## src/rtl/key_pkg.sv

```systemverilog
// Shared definitions for the push-button conditioner: FSM encoding and
// board clock constants used to derive debounce/long-press cycle counts.
package key_pkg;

    typedef enum logic [1:0] {
        IDLE    = 2'd0,
        FILT_DN = 2'd1,
        DOWN    = 2'd2,
        FILT_UP = 2'd3
    } key_fsm_e;

    localparam int CLK_FREQ_HZ   = 50_000_000;
    localparam int CYCLES_PER_MS = CLK_FREQ_HZ / 1000;

    function automatic int ms_to_cycles(input int ms);
        return ms * CYCLES_PER_MS;
    endfunction

endpackage

```

## src/rtl/key_sync_edge.sv

```systemverilog
// Two-flop synchronizer for the asynchronous key pin plus one delay flop
// for edge detection; everything resets to the released (high) level.
module key_sync_edge (
    input  logic clk,
    input  logic rst,
    input  logic key_in,
    output logic s,
    output logic nedge,
    output logic pedge
);

    logic sync_q1;
    logic sync_q2;
    logic dly_q;

    always_ff @(posedge clk or posedge rst) begin
        if (rst) begin
            sync_q1 <= 1'b1;
            sync_q2 <= 1'b1;
            dly_q   <= 1'b1;
        end else begin
            sync_q1 <= key_in;
            sync_q2 <= sync_q1;
            dly_q   <= sync_q2;
        end
    end

    assign s     = sync_q2;
    assign nedge = dly_q & ~sync_q2;
    assign pedge = ~dly_q & sync_q2;

endmodule

```

## src/rtl/key_debounce_fsm.sv

```systemverilog
// Per-key conditioner: debounces the raw active-low pin and emits registered
// single-cycle press/release/long-press pulses plus a clean level.
//
//   state   | meaning
//   --------+-----------------------------------------------------------
//   IDLE    | key released and stable
//   FILT_DN | falling edge seen, waiting for the low level to hold
//   DOWN    | press accepted, long-press timer running
//   FILT_UP | rising edge seen, waiting for the high level to hold
module key_debounce_fsm
    import key_pkg::*;
#(
    parameter int DEBOUNCE_CYCLES   = 1_000_000,
    parameter int LONG_PRESS_CYCLES = 50_000_000,
    parameter int CNT_W             = 26
) (
    input  logic Clk,
    input  logic Rst,
    input  logic key_in,
    output logic key_flag,
    output logic key_state,
    output logic key_press,
    output logic key_release,
    output logic key_long
);

    localparam logic [CNT_W-1:0] DEB_LAST  = CNT_W'(DEBOUNCE_CYCLES - 1);
    localparam logic [CNT_W-1:0] LONG_LAST = CNT_W'(LONG_PRESS_CYCLES - 1);
    localparam logic [CNT_W-1:0] CNT_MAX   = '1;

    logic key_sync;
    logic key_nedge;
    logic key_pedge;

    key_fsm_e         state_q, state_d;
    logic [CNT_W-1:0] deb_cnt_q, deb_cnt_d;
    logic [CNT_W-1:0] long_cnt_q, long_cnt_d;
    logic [CNT_W-1:0] long_inc;
    logic             key_state_d;
    logic             press_d;
    logic             release_d;
    logic             long_d;

    key_sync_edge u_sync (
        .clk    (Clk),
        .rst    (Rst),
        .key_in (key_in),
        .s      (key_sync),
        .nedge  (key_nedge),
        .pedge  (key_pedge)
    );

    always_ff @(posedge Clk or posedge Rst) begin
        if (Rst) begin
            state_q     <= IDLE;
            deb_cnt_q   <= '0;
            long_cnt_q  <= '0;
            key_state   <= 1'b1;
            key_flag    <= 1'b0;
            key_press   <= 1'b0;
            key_release <= 1'b0;
            key_long    <= 1'b0;
        end else begin
            state_q     <= state_d;
            deb_cnt_q   <= deb_cnt_d;
            long_cnt_q  <= long_cnt_d;
            key_state   <= key_state_d;
            key_flag    <= press_d | release_d;
            key_press   <= press_d;
            key_release <= release_d;
            key_long    <= long_d;
        end
    end

    always_comb begin
        state_d     = state_q;
        deb_cnt_d   = deb_cnt_q;
        long_cnt_d  = long_cnt_q;
        key_state_d = key_state;
        press_d     = 1'b0;
        release_d   = 1'b0;
        long_d      = 1'b0;
        // Saturating hold timer: the single compare against LONG_LAST then
        // fires at most once per accepted press.
        long_inc    = (long_cnt_q == CNT_MAX) ? long_cnt_q : long_cnt_q + 1'b1;

        case (state_q)
            IDLE: begin
                if (key_nedge) begin
                    state_d   = FILT_DN;
                    deb_cnt_d = '0;
                end
            end
            FILT_DN: begin
                deb_cnt_d = deb_cnt_q + 1'b1;
                // A bounce edge takes priority over the terminal count.
                if (key_pedge) begin
                    state_d = IDLE;
                end else if (deb_cnt_q == DEB_LAST && !key_sync) begin
                    state_d     = DOWN;
                    press_d     = 1'b1;
                    key_state_d = 1'b0;
                    long_cnt_d  = '0;
                end
            end
            DOWN: begin
                long_cnt_d = long_inc;
                if (long_cnt_q == LONG_LAST) begin
                    long_d = 1'b1;
                end
                if (key_pedge) begin
                    state_d   = FILT_UP;
                    deb_cnt_d = '0;
                end
            end
            FILT_UP: begin
                deb_cnt_d  = deb_cnt_q + 1'b1;
                long_cnt_d = long_inc;
                if (key_nedge) begin
                    state_d = DOWN;
                end else if (deb_cnt_q == DEB_LAST && key_sync) begin
                    state_d     = IDLE;
                    release_d   = 1'b1;
                    key_state_d = 1'b1;
                end
            end
            default: begin
                state_d = IDLE;
            end
        endcase
    end

endmodule
```

## config.mk

```make
export PLATFORM = ihp-sg13g2
export DESIGN_NAME = key_debounce_fsm
export DESIGN_NICKNAME = d
export VERILOG_FILES = /design/src/rtl/key_pkg.sv /design/src/rtl/key_sync_edge.sv /design/src/rtl/key_debounce_fsm.sv
export SDC_FILE = /design/constraint.sdc
export NUM_CORES = 1
export LEC_CHECK = 0
export ABC_CLOCK_PERIOD_IN_PS = 2500
export BUFFER_PORTS_ARGS = -buffer_cell sg13g2_buf_2
export CAP_MARGIN = 20
export CORE_ASPECT_RATIO = 0.6
export CORE_MARGIN = 24
export CORE_UTILIZATION = 37
export DETAILED_ROUTE_END_ITERATION = 10
export HOLD_SLACK_MARGIN = 0.05
export PLACE_DENSITY = 0.64
export RECOVER_POWER = 25
export SLEW_MARGIN = 20
export SYNTH_ARGS = -nofsm -noshare
export SYNTH_HDL_FRONTEND = slang
export SYNTH_HIERARCHICAL = 1
export SYNTH_SLANG_ARGS = --single-unit
```

## constraint.sdc

```tcl
create_clock -name Clk -period 2.5 [get_ports Clk]
set_input_delay 0.125 -clock Clk [delete_from_list [all_inputs] [get_ports Clk]]
set_output_delay 0.125 -clock Clk [all_outputs]
set_load 0.02 [all_outputs]
```

==> results of run 1 <==
## power by group through the flow
stage	Combinational [mW]	Sequential, mW	Clock, mW
3_3_place_gp	0.116	1.43	0
3_5_place_dp	0.117	1.44	0
6_report	0.118	1.42	1.32
5_1_grt	0.132	1.43	1.38
2_1_floorplan	0.0846	1.43	0
4_1_cts	0.120	1.42	1.33
## routing by layer
layer   vias up  track usage [%]
Metal5        -                0
Metal4        2                0
Metal3       45             9.53
Metal2     1293             10.8
Metal1     1464                -
## cells in the final DEF, fill, tap and decap left out
master,n
sg13g2_dfrbpq_1,62
sg13g2_inv_1,35
sg13g2_nand2_1,29
sg13g2_buf_1,25
sg13g2_nor2_1,24
sg13g2_nand3_1,23
sg13g2_nand4_1,23
sg13g2_o21ai_1,23
sg13g2_buf_16,16
sg13g2_xor2_1,14
sg13g2_xnor2_1,14
sg13g2_nor4_1,13
sg13g2_nor3_1,13
sg13g2_and4_1,11
sg13g2_a21oi_1,11
sg13g2_and2_1,11
sg13g2_a22oi_1,10
sg13g2_mux2_1,9
sg13g2_nand2b_1,9
sg13g2_or3_1,6
sg13g2_nor2b_1,6
sg13g2_a221oi_1,6
sg13g2_and3_1,4
sg13g2_nor2b_2,3
sg13g2_a21o_1,2
sg13g2_or4_1,2
sg13g2_or2_1,2
sg13g2_buf_2,2
sg13g2_or2_2,1
sg13g2_nor2_2,1
sg13g2_nor4_2,1
sg13g2_nand3b_1,1
sg13g2_buf_8,1
sg13g2_dlygate4sd3_1,1
## Yosys cell counts
cell,n,share of area (%)
sg13g2_nand3b_1,1,0.20
sg13g2_and2_1,11,1.6
sg13g2_xnor2_1,14,3.3
sg13g2_and4_1,11,2.6
sg13g2_or2_1,2,0.29
sg13g2_nand2_1,29,3.4
sg13g2_buf_1,10,1.2
sg13g2_mux2_1,9,2.6
sg13g2_nand3_1,23,3.4
sg13g2_or2_2,1,0.18
sg13g2_nor4_1,13,2.3
sg13g2_and3_1,4,0.82
sg13g2_inv_1,33,2.9
sg13g2_nor4_2,1,0.35
sg13g2_nor2_1,24,2.8
sg13g2_buf_2,1,0.15
sg13g2_a21oi_1,11,1.6
sg13g2_buf_4,1,0.23
sg13g2_xor2_1,14,3.3
sg13g2_a221oi_1,6,1.4
sg13g2_or4_1,2,0.47
sg13g2_nor2b_2,3,0.61
sg13g2_nor2_2,1,0.18
sg13g2_or3_1,6,1.2
sg13g2_a22oi_1,10,1.7
sg13g2_nand4_1,23,4.0
sg13g2_dfrbpq_1,62,49
sg13g2_o21ai_1,23,3.4
sg13g2_a21o_1,2,0.41
sg13g2_buf_8,1,0.38
sg13g2_nor3_1,13,1.9
sg13g2_nand2b_1,9,1.3
sg13g2_nor2b_1,6,0.88
## critical path, stage by stage, from the launching register on
cell and delay (ns):
sg13g2_dfrbpq_1 0.23, sg13g2_nand4_1 0.24, sg13g2_or2_2 0.21, sg13g2_nor4_1 0.47, sg13g2_nor2b_2 0.31, sg13g2_buf_1 0.20, sg13g2_nor2_1 0.07
## worst max path at each step
stage	startpoint	endpoint	slack (ns)	cells past startpoint
floorplan	Rst	deb_cnt_q[0]	1.13	1
global placement	deb_cnt_q[0]	long_cnt_q[24]	0.77	6
detailed placement	deb_cnt_q[0]	long_cnt_q[22]	0.72	6
CTS	deb_cnt_q[0]	long_cnt_q[22]	0.70	6
global route	deb_cnt_q[17]	long_cnt_q[11]	0.54	6
finish	deb_cnt_q[5]	long_cnt_q[19]	0.67	6
## layout make-up
class / count / share of cell area [%]
Clock buffer: 17 / 10.6
Clock inverter: 2 / 0.154
Inverter: 33 / 2.54
Multi-Input combinational cell: 272 / 40.6
Sequential cell: 62 / 43.0
Timing Repair Buffer: 28 / 3.06
## cells by family after synthesis
group	count (synthesis)
flops	62
mux	9
buf+inv	46
compound gates	52
simple gates	183
xor+xnor	28
## through the flow
step | utilization [%] | cells | total power, mW | hold WS (ns) | area, µm²
after global placement | 39.9 | 394 | 1.55 | 0.186 | 6290
after CTS | 44.8 | 414 | 2.88 | 0.0743 | 7070
after global routing | 44.7 | 414 | 2.94 | 0.0899 | 7060
final | 44.7 | 414 | 2.87 | 0.0880 | 7060
after detailed placement | 39.9 | 394 | 1.55 | 0.186 | 6290
after floorplan | - | 380 | 1.51 | 0.176 | 6200
==> reports/metrics.sh, run 1 <==
FINALCRITICALPERIOD_NS=1.83
METAL3WIRELENGTH_UM=5940
AREA_GROWTH_SYN_TO_LAYOUT_PCT=13.8
POST_CTS_SETUP_BUFFER_COUNT=0
R2R_SETUP_SLACK_NS=0.67
SLEW_VIOL_FINAL=0
LARGEST_REGISTERS='deb_cnt_q x26, long_cnt_q x26, state_q x2'
NUM_VIAS=2804
ANTENNA-DIODE-COUNT=0
WORST_SETUP_PATH_END_KIND='flip-flop'
WORST_HOLD_PATH_TYPE='primary input to asynchronous set/reset pin'
MUXSHAREOFSYNTHAREA_PCT=2.63
FINAL.SETUP.WORST_SLACK_NS=0.666
YOSYS_REGISTER_BITS=62
IO_BUFFERS=7
HOLD_BUFFERS=1
TOP_LAYER='Metal5'
HOLD_VIOL_FINAL=0
SYNTHSIMPLEGATEAREAFRAC_PCT=28.5
ROUTED_WIRE_LENGTH_PER_INSTANCE_UM=26.8
P_INT_mW=2.39
CTS_BUFFER_DEPTH=2
CORE.ROWCOUNT=25
SYNTHESIS.AREA_PER_INSTANCE_UM2=16.3
CELLLEAKAGEPOWER_nW=580
GRT_USE_TOTAL_PCT=5.06
INITIAL_ANTENNA_VIOLATION_COUNT=0
TAP_CELLS=0
SYNTH_COMB_AREA_LEADER='simple AND/OR/NAND/NOR gates'
PLACE_CONGESTION=0.466
CRITPATHMAXFANOUT=8
VDD_DROP_MAX_mV=4.68
DR_WL_METAL4_UM=155
GRT_SETUP_UNREPAIRED='false'
SETUP_TNS_NS=0
PLACE.DETAILED.HPWL_UM=8180
NUMBER_OF_MAX_FANOUT_VIOLATIONS_IN_THE_FINAL_REPORT=1
SYNTHCELLS=380
REGISTER_AREA_UM2=3040
DATA_ARRIVAL_TIME_OF_THE_WORST_PATH_NS=2.01
P_SEQ_SHARE_PCT=49.7
COMBPWRFRAC_PCT=4.1
FINALCRITPERIODSHARE_PCT=73.4
CTS_MADE_BUFFERS=17
POSTCTSRESIZEDCELLS=0
NUMBER_OF_GLOBAL_ROUTE_VIAS_BEFORE_REPAIR=2907
NUMBER_OF_H_TREE_LEVELS=4
CRITICAL_PATH.REG2REG.ENDPOINT='long_cnt_q[19]'
INITIAL_DRT_PASS_ITERATIONS=4
CLOCK_TREE_FROM_TRITONCTS='built'
DRT_ITER0_MARKERS=175
WL_UM=11100
FINALSETUPVIOLATIONS=0
FMAXACHIEVABLE_MHz=545
TOTAL_POWER_PER_UNIT_CELL_AREA_nW_PER_UM2=406
SLEW_HEADROOM_PCT=78.6
SYN_AREA_UM2=6200
SYNTH_XOR_AREA_SHARE_PCT=6.55
CRITPATHKIND='flip-flop to flip-flop'
AVGVIACOUNTPERCELL=6.77
POST_SYNTH_NUM_CELL_TYPES=33
CTS.SINKS=62
GRT_PASS1_WL_UM=18300
FILLCELLCOUNT=952
DATA_REQUIRED_TIME_OF_THE_WORST_PATH_NS=2.68
DESIGN.PORTCOUNT=8
SYNTH-WARNING-COUNT=4
GLOBALROUTEOVERFLOWTOTAL=0
SWITCHING_SHARE_PCT=16.4
ANTENNA_LEFT=0
WORST_SETUP_HOLD_PATH_CLK_SLEW_NS=0.03
R2R_START='deb_cnt_q[5]'
SYNTH_COMPOUND_AREA_SHARE_PCT=8.53
START_UTIL_PCT=39.3
DRCVIOLATIONCOUNT=0
DRT-METAL2-WL_UM=5010
DRIVE_ABOVE_1_SHARE_PCT=6.04
DRV.MAX_CAP_VIOLATION_COUNT=0
CLK_LATENCY_NS=0.30
MAX_SLEW.WORST_PIN.SLEW_NS=0.537
DETAILEDPLACE.WORSTSLACK_NS=0.715
CHIPHEIGHT_UM=148
RUN_STATUS='finished with violations'
CLOCK-ROOT-BUFFER='sg13g2_buf_8'
DIEWIDTH_UM=215
MAXIMUM_NUMBER_OF_PINS_ON_ONE_NET_BEFORE_GLOBAL_ROUTE_REPAIR=17
FP.DIEAREA_UM2=31900
FIN_NETS=417
SETUP.WORST_PATH.START_CLASS='flip-flop'
CLOCK_SKEW_NS=0.00907
POWER.CLOCK.FRACTION_PCT=46.2
FLOORPLAN.CORE_AREA_UM2=15800
REG2REG_DEPTH=6
FAILED_CHECKS='max-fanout violations'
SYNTH.YOSYS.SEQ_AREA_SHARE_PCT=49.0
SYN_NETS=383
P_SWITCHING_mW=0.471
MULTI_INPUT_COMB_AREA_UM2=2870
(Power assumes the default switching activity.)
==> run 2: changes to the inputs <==
Settings changed: ABC_AREA set to 1, ABC_CLOCK_PERIOD_IN_PS 2500 to 1850.
Clock period 2.5 ns to 1.85 ns, I/O delays scaled along.
==> run 2 against run 1 <==
Effect of this change: synthesized cell count rose by 5.5%; fmax rose by 1.1%; cell area fell by 0.64%; largest cell class unchanged; the flow still finishes with violations (max-fanout violations).
==> reports/metrics.sh, run 2 <==
LEADING_CELL_TYPES_BY_TOTAL_AREA_AFTER_SYNTHESIS='sg13g2_dfrbpq_1, sg13g2_nand2_1, sg13g2_inv_1'  # was sg13g2_dfrbpq_1, sg13g2_nand4_1, sg13g2_nand2_1
FP.DIEAREA_UM2=30500  # was 31900 µm²
P_SWITCHING_mW=0.919  # was 0.471 mW
MAXIMUM_NUMBER_OF_PINS_ON_ONE_NET_BEFORE_GLOBAL_ROUTE_REPAIR=17  # unchanged
CLOCK_SKEW_NS=0.00668  # was 0.00907 ns
SLEW_HEADROOM_PCT=85.9  # was 78.6%
NUM_VIAS=2823  # was 2804
CTS.SINKS=62  # unchanged
CRITICAL_PATH_BUF_INV_COUNT=1  # unchanged
MAX_SLEW.WORST_PIN.SLEW_NS=0.354  # was 0.537 ns
GRT_SETUP_UNREPAIRED='true'  # was false
CRITPATHMAXFANOUT=7  # was 8
NUMBER_OF_GLOBAL_ROUTE_VIAS_BEFORE_REPAIR=2853  # was 2907
GRT_USE_TOTAL_PCT=4.52  # was 5.06%
WORST_PATH_MAX_DELAY_CELL='sg13g2_dfrbpq_2'  # was sg13g2_nor4_1
GLOBALROUTEOVERFLOWTOTAL=0  # unchanged
INITIAL_DRT_PASS_ITERATIONS=4  # unchanged
ANTENNA_LEFT=0  # unchanged
FLOORPLAN.CORE_AREA_UM2=15300  # was 15800 µm²
CLOCK_TREE_FROM_TRITONCTS='built'  # unchanged
PLACE.DETAILED.HPWL_UM=7550  # was 8180 µm
FMAXACHIEVABLE_MHz=551  # was 545 MHz
WORSTPATHCELLLIST='nand2_2, nor2b_2, nand4_1, nor3_2, nand3_1, nor3_2, nand3_1, nand2_2, nand2_2, buf_2, nand3_1, nand2_1, nor2_1'  # was nand4_1, or2_2, nor4_1, nor2b_2, buf_1, nor2_1
FINALCRITICALPERIOD_NS=1.81  # was 1.83 ns
SYNTH.YOSYS.SEQ_AREA_SHARE_PCT=52.2  # was 49.0%
CLOCK-ROOT-BUFFER='sg13g2_buf_8'  # unchanged
SLEW_VIOL_FINAL=0  # unchanged
POWER.CLOCK.FRACTION_PCT=40.0  # was 46.2%
DIEWIDTH_UM=210  # was 215 µm
DRCVIOLATIONCOUNT=0  # unchanged
FINISH.UTILIZATION_PCT=45.9  # was 44.7%
LARGEST_REGISTERS='deb_cnt_q x26, long_cnt_q x26, state_q x2'  # unchanged
DRT_ITER0_MARKERS=149  # was 175
FAILED_CHECKS='max-fanout violations'  # unchanged
TAP_CELLS=0  # unchanged
HOLD_VIOL_FINAL=0  # unchanged
POST_SYNTH_NUM_CELL_TYPES=28  # was 33
NUMBER_OF_H_TREE_LEVELS=4  # unchanged
CHIPHEIGHT_UM=145  # was 148 µm
CORE.ROWCOUNT=25  # unchanged
NUMBER_OF_MAX_FANOUT_VIOLATIONS_IN_THE_FINAL_REPORT=1  # unchanged
YOSYSTOPAREACELL='sg13g2_dfrbpq_1'  # unchanged
TOTAL_POWER_PER_UNIT_CELL_AREA_nW_PER_UM2=631  # was 406 nW/µm²
VDD_DROP_MAX_mV=8.36  # was 4.68 mV
CTS_MADE_BUFFERS=17  # unchanged
DATA_ARRIVAL_TIME_OF_THE_WORST_PATH_NS=1.97  # was 2.01 ns
DATA_REQUIRED_TIME_OF_THE_WORST_PATH_NS=2.01  # was 2.68 ns
AVGVIACOUNTPERCELL=5.97  # was 6.77
AREA_SHARE_OF_THE_LEADING_CELL_TYPE_IN_THE_SYNTHESIZED_NETLIST_PCT=52.2  # was 49.0%
SYNTHCELLS=401  # was 380
DRV.MAX_CAP_VIOLATION_COUNT=0  # unchanged
CTS_BUFFER_DEPTH=2  # unchanged
FINALSETUPVIOLATIONS=0  # unchanged
CRITPATHKIND='flip-flop to flip-flop'  # unchanged
R2R_START='long_cnt_q[0]'  # was deb_cnt_q[5]
START_UTIL_PCT=38.1  # was 39.3%
SETUP.WORST_PATH.START_CLASS='flip-flop'  # unchanged
R2R_SETUP_SLACK_NS=0.04  # was 0.67 ns
FIN_NETS=476  # was 417
WORST_SETUP_PATH_END_KIND='flip-flop'  # unchanged
RUN_STATUS='finished with violations'  # unchanged
SWITCHING_SHARE_PCT=20.8  # was 16.4%
MOSTFREQUENTLAYOUTCELLS='sg13g2_inv_1, sg13g2_dfrbpq_1, sg13g2_nand2_1, sg13g2_buf_1, sg13g2_nor2_1'  # was sg13g2_dfrbpq_1, sg13g2_inv_1, sg13g2_nand2_1, sg13g2_buf_1, sg13g2_nor2_1
ROUTED_WIRE_LENGTH_PER_INSTANCE_UM=21.5  # was 26.8 µm
CRITICAL_PATH.STARTPOINT='long_cnt_q[0]'  # was deb_cnt_q[5]
GRT_PASS1_WL_UM=16200  # was 18300 µm
IO_BUFFERS=7  # unchanged
YOSYSMOSTFREQUENTCELL='sg13g2_inv_1'  # was sg13g2_dfrbpq_1
PLACE_CONGESTION=0.466  # about the same
WL_UM=10200  # was 11100 µm
CELL_TYPE_GROUP_WITH_THE_LARGEST_TOTAL_DELAY_ON_THE_CRITICAL_PATH='simple AND/OR/NAND/NOR gates'  # unchanged
AREA_GROWTH_SYN_TO_LAYOUT_PCT=20.5  # was 13.8%
YOSYS-TOP-CELLS-COUNT='sg13g2_inv_1, sg13g2_dfrbpq_1, sg13g2_nand2_1'  # was sg13g2_dfrbpq_1, sg13g2_inv_1, sg13g2_nand2_1
DESIGN.PORTCOUNT=8  # unchanged
POWER_mW=4.43  # was 2.87 mW
SYNTH-WARNING-COUNT=4  # unchanged
INITIAL_ANTENNA_VIOLATION_COUNT=0  # unchanged
SYN_AREA_UM2=5820  # was 6200 µm²
SYNTH_FF_TYPE='sg13g2_dfrbpq_1'  # unchanged
MOSTFREQUENTLAYOUTCELL='sg13g2_inv_1'  # was sg13g2_dfrbpq_1
ANTENNA-DIODE-COUNT=0  # unchanged
WORST_PATH_LARGEST_CELL_DELAY_NS=0.20  # was 0.47 ns
CELLLEAKAGEPOWER_nW=558  # was 580 nW
WORST_SETUP_HOLD_PATH_CLK_SLEW_NS=0.03  # about the same
CLK_LATENCY_NS=0.29  # was 0.30 ns
FINALCRITPERIODSHARE_PCT=98.0  # was 73.4%
P_SEQ_SHARE_PCT=47.0  # was 49.7%
COMBPWRFRAC_PCT=13.0  # was 4.1%
P_INT_mW=3.51  # was 2.39 mW
SYN_NETS=404  # was 383
DRIVE_ABOVE_1_SHARE_PCT=11.4  # was 6.04%
WORST_HOLD_PATH_TYPE='primary input to asynchronous set/reset pin'  # unchanged
SYNTHESIS.AREA_PER_INSTANCE_UM2=14.5  # was 16.3 µm²
YOSYS_REGISTER_BITS=62  # unchanged
run 2: per-layer routing:
layer   track usage, %  share of wire (%)  wire length, µm
Metal5               0                  0                0
Metal4          0.0573                1.9              197
Metal3            8.73                 53             5410
Metal2            9.32                 45             4580
run 2: worst reg2reg max path, stage by stage, from the launching register on:
cell and delay (ns):
sg13g2_dfrbpq_2 0.20, sg13g2_nand2_2 0.06, sg13g2_nor2b_2 0.08, sg13g2_nand4_1 0.17, sg13g2_nor3_2 0.16, sg13g2_nand3_1 0.16, sg13g2_nor3_2 0.16, sg13g2_nand3_1 0.16
sg13g2_nand2_2 0.09, sg13g2_nand2_2 0.12, sg13g2_buf_2 0.14, sg13g2_nand3_1 0.06, sg13g2_nand2_1 0.06, sg13g2_nor2_1 0.07
run 2: per-stage QoR:
| stage | setup TNS, ns | hold WS, ns | cell area, µm² | std cells | setup slack [ns] |
|---|---|---|---|---|---|
| floorplan | 0 | 0.143 | 5820 | 401 | 0.359 |
| global placement | 0 | 0.184 | 6010 | 428 | 0.161 |
| detailed placement | -0.00729 | 0.184 | 6010 | 428 | -0.00384 |
| CTS | 0 | 0.0529 | 6800 | 450 | 0.0117 |
| global route | -0.494 | 0.0630 | 7010 | 473 | -0.0665 |
| finish | 0 | 0.0587 | 7010 | 473 | 0.0367 |
run 2: logic make-up (layout without fill, tap and decap cells):
family                    after synthesis  count (layout)  synth area share [%]
AOI/OAI and AO/OA                      62              62                  10.0
xor gates and xnor gates                2               2                 0.499
buffers and inverters                  83             155                  8.63
DFF                                    62              62                  52.2
and+or+nand+nor                       192             192                  28.6
run 2: final timing paths:
check                                end  cells after the start
min reg2reg                     u_sync/s                      0
min                         u_sync/dly_q                      2
min in group Clk                u_sync/s                      0
max in group asynchronous  deb_cnt_q[24]                      5
max reg2reg                long_cnt_q[6]                     13
max                        long_cnt_q[6]                     13
run 2: timing repair:
item,CTS,global route
hold endpoints to repair,1,0
pin swaps,2,8
resized for setup,0,12
setup buffers,2,26
endpoints found under the setup margin,5,29
cloned,0,0
hold buffers,1,0
run 2: final cells by class:
cell class              instances  area, µm²
inverters                      76        421
flip-flops and latches         62       3040
clock inverters                 2       10.9
fillers                       902       8270
clock buffers                  17        749
repair buffers                 60        474
multi-input cells             256       2320
run 2: power by group through the flow:
stage / clock [mW] / sequential [mW] / combinational [mW]
global placement: 0 / 2.09 / 0.515
detailed placement: 0 / 2.09 / 0.528
floorplan: 0 / 2.07 / 0.407
global route: 1.85 / 2.09 / 0.651
CTS: 1.80 / 2.07 / 0.531
finish: 1.77 / 2.08 / 0.576
==> run 3: changes to the inputs <==
Settings changed: BUFFER_PORTS_ARGS -buffer_cell sg13g2_buf_2 to not set, DONT_BUFFER_PORTS set to 1.
==> run 3 against run 2 <==
Effect of this change: the run still ends with max-fanout violations unresolved; clock skew about the same; combinational power barely moved; via count down 1.4%; final cell count shrank 2.7%; clock power about the same; largest cell class unchanged; largest power group unchanged.
==> reports/metrics.sh, run 3 (same netlist as run 2, synthesis figures left out) <==
FINAL.SETUP.WORST_SLACK_NS=0.0519  # was 0.0367 ns
CTS_BUFFER_DEPTH=2  # unchanged
CTS_MADE_BUFFERS=17  # unchanged
MOSTFREQUENTLAYOUTCELLS='sg13g2_inv_1, sg13g2_dfrbpq_1, sg13g2_nand2_1, sg13g2_buf_1, sg13g2_nor2_1'  # unchanged
FAILED_CHECKS='max-fanout violations'  # unchanged
CTS.SINKS=62  # unchanged
DRT_ITER0_MARKERS=169  # was 149
FLOORPLAN.CORE_AREA_UM2=15300  # unchanged
FINALCRITICALPERIOD_NS=1.80  # was 1.81 ns
TAP_CELLS=0  # unchanged
WORST_HOLD_PATH_TYPE='flip-flop to flip-flop'  # was primary input to asynchronous set/reset pin
DP_CELLS=427  # was 428
AVGVIACOUNTPERCELL=6.05  # was 5.97
PLACE_CONGESTION=0.459  # was 0.466
DRIVE_ABOVE_1_SHARE_PCT=9.35  # was 11.4%
INITIAL_DRT_PASS_ITERATIONS=4  # unchanged
FINAL_AREA_UM2=6900  # was 7010 µm²
MAXIMUM_NUMBER_OF_PINS_ON_ONE_NET_BEFORE_GLOBAL_ROUTE_REPAIR=17  # unchanged
VDD_DROP_MAX_mV=6.35  # was 8.36 mV
GRT_USE_TOTAL_PCT=4.56  # was 4.52%
IO_BUFFERS=0  # was 7
CLOCK_TREE_FROM_TRITONCTS='built'  # unchanged
SLEW_VIOL_FINAL=0  # unchanged
FIN_NETS=463  # was 476
CLOCK-ROOT-BUFFER='sg13g2_buf_8'  # unchanged
CRITPATHKIND='flip-flop to flip-flop'  # unchanged
INITIAL_ANTENNA_VIOLATION_COUNT=0  # unchanged
TOTAL_POWER_PER_UNIT_CELL_AREA_nW_PER_UM2=642  # was 631 nW/µm²
GLOBALROUTEOVERFLOWTOTAL=0  # unchanged
HOLD_VIOL_FINAL=0  # unchanged
DIEWIDTH_UM=210  # unchanged
NUM_VIAS=2784  # was 2823
ANTENNA_LEFT=0  # unchanged
ANTENNA-DIODE-COUNT=0  # unchanged
LARGEST_REGISTERS='deb_cnt_q x26, long_cnt_q x26, state_q x2'  # unchanged
CORE.ROWCOUNT=25  # unchanged
MOSTFREQUENTLAYOUTCELL='sg13g2_inv_1'  # unchanged
DATA_REQUIRED_TIME_OF_THE_WORST_PATH_NS=2.02  # was 2.01 ns
CELLLEAKAGEPOWER_nW=560  # was 558 nW
NUMBER_OF_GLOBAL_ROUTE_VIAS_BEFORE_REPAIR=2885  # was 2853
FINALSETUPVIOLATIONS=0  # unchanged
ROUTED_WIRE_LENGTH_PER_INSTANCE_UM=21.7  # was 21.5 µm
PLACE.DETAILED.HPWL_UM=7540  # was 7550 µm
FMAXACHIEVABLE_MHz=556  # was 551 MHz
AREA_GROWTH_SYN_TO_LAYOUT_PCT=18.5  # was 20.5%
CLK_LATENCY_NS=0.29  # about the same
SLEW_HEADROOM_PCT=85.7  # was 85.9%
DATA_ARRIVAL_TIME_OF_THE_WORST_PATH_NS=1.97  # about the same
RUN_STATUS='finished with violations'  # unchanged
MAX_SLEW.WORST_PIN.SLEW_NS=0.359  # was 0.354 ns
HOLDWS_NS=0.193  # was 0.0587 ns
DESIGN.PORTCOUNT=8  # unchanged
DRCVIOLATIONCOUNT=0  # unchanged
WORST_SETUP_HOLD_PATH_CLK_SLEW_NS=0.03  # about the same
WL_UM=9980  # was 10200 µm
GRT_PASS1_WL_UM=16000  # was 16200 µm
SETUP.WORST_PATH.START_CLASS='flip-flop'  # unchanged
FP.DIEAREA_UM2=30500  # unchanged
NUMBER_OF_H_TREE_LEVELS=4  # unchanged
WORST_SETUP_PATH_END_KIND='flip-flop'  # unchanged
NUMBER_OF_MAX_FANOUT_VIOLATIONS_IN_THE_FINAL_REPORT=1  # unchanged
INSTANCES_NO_FILL=460  # was 473
CRITPATHMAXFANOUT=8  # was 7
START_UTIL_PCT=38.1  # unchanged
PLACE_AREA_UM2=5980  # was 6010 µm²
CLOCK_SKEW_NS=0.00696  # was 0.00668 ns
CHIPHEIGHT_UM=145  # unchanged
FINALCRITPERIODSHARE_PCT=97.2  # was 98.0%
DETAILEDPLACE.WORSTSLACK_NS=0.0410  # was -0.00384 ns
DRV.MAX_CAP_VIOLATION_COUNT=0  # unchanged
-- run 3: cell type report --
| type | instances | area (µm²) |
|---|---|---|
| Fill cell | 918 | 8390 |
| Sequential cell | 62 | 3040 |
| Multi-Input combinational cell | 256 | 2310 |
| Clock buffer | 17 | 749 |
| Inverter | 76 | 421 |
| Timing Repair Buffer | 47 | 370 |
| Clock inverter | 2 | 10.9 |
-- run 3: critical path, cell delays in order (launching register included) --
cell,delay (ns)
sg13g2_dfrbpq_1,0.21
sg13g2_nand2_2,0.07
sg13g2_nor2b_2,0.08
sg13g2_nand4_1,0.16
sg13g2_nor3_2,0.18
sg13g2_nand3_1,0.18
sg13g2_nor3_2,0.15
sg13g2_nand3_1,0.17
sg13g2_nand2_2,0.08
sg13g2_nand2_2,0.08
sg13g2_buf_1,0.10
sg13g2_buf_2,0.12
sg13g2_nand3_1,0.06
sg13g2_o21ai_1,0.05
-- run 3: stage by stage --
step	total power [mW]	utilization (%)	setup TNS, ns
floorplan	2.47	-	0
global placement	2.61	39.1	0
detailed placement	2.63	39.1	0
CTS	4.43	44.3	0
global route	4.60	45.1	-1.58
finish	4.43	45.1	0
-- run 3: what timing repair did --
| item | CTS | global route |
|---|---|---|
| hold endpoints to repair | 6 | 0 |
| hold buffers | 2 | 0 |
| endpoints found under the setup margin | 0 | 29 |
| gates resized for setup | 0 | 10 |
| setup buffers | 0 | 12 |
-- run 3: path summary, 6_finish.rpt --
check                               start             end  slack, ns  depth (start not counted)
max in group asynchronous             Rst   deb_cnt_q[16]       0.89                          4
min in group asynchronous             Rst  u_sync/sync_q1       0.37                          2
min reg2reg                u_sync/sync_q1        u_sync/s       0.19                          0
min                        u_sync/sync_q1        u_sync/s       0.19                          0
max reg2reg                 long_cnt_q[0]  long_cnt_q[15]       0.05                         13
max                         long_cnt_q[0]  long_cnt_q[15]       0.05                         13
-- run 3: where the power goes --
group          switching (mW)  internal, mW
Sequential             0.0697          2.00
Clock                   0.490          1.29
Combinational           0.377         0.196
-- run 3: routing by layer --
metal	wire length [µm]	up-vias	track usage, %
Metal1	-	1474	-
Metal5	0	-	0
Metal4	252	0	0
Metal2	4280	1265	9.12
Metal3	5450	45	9.07
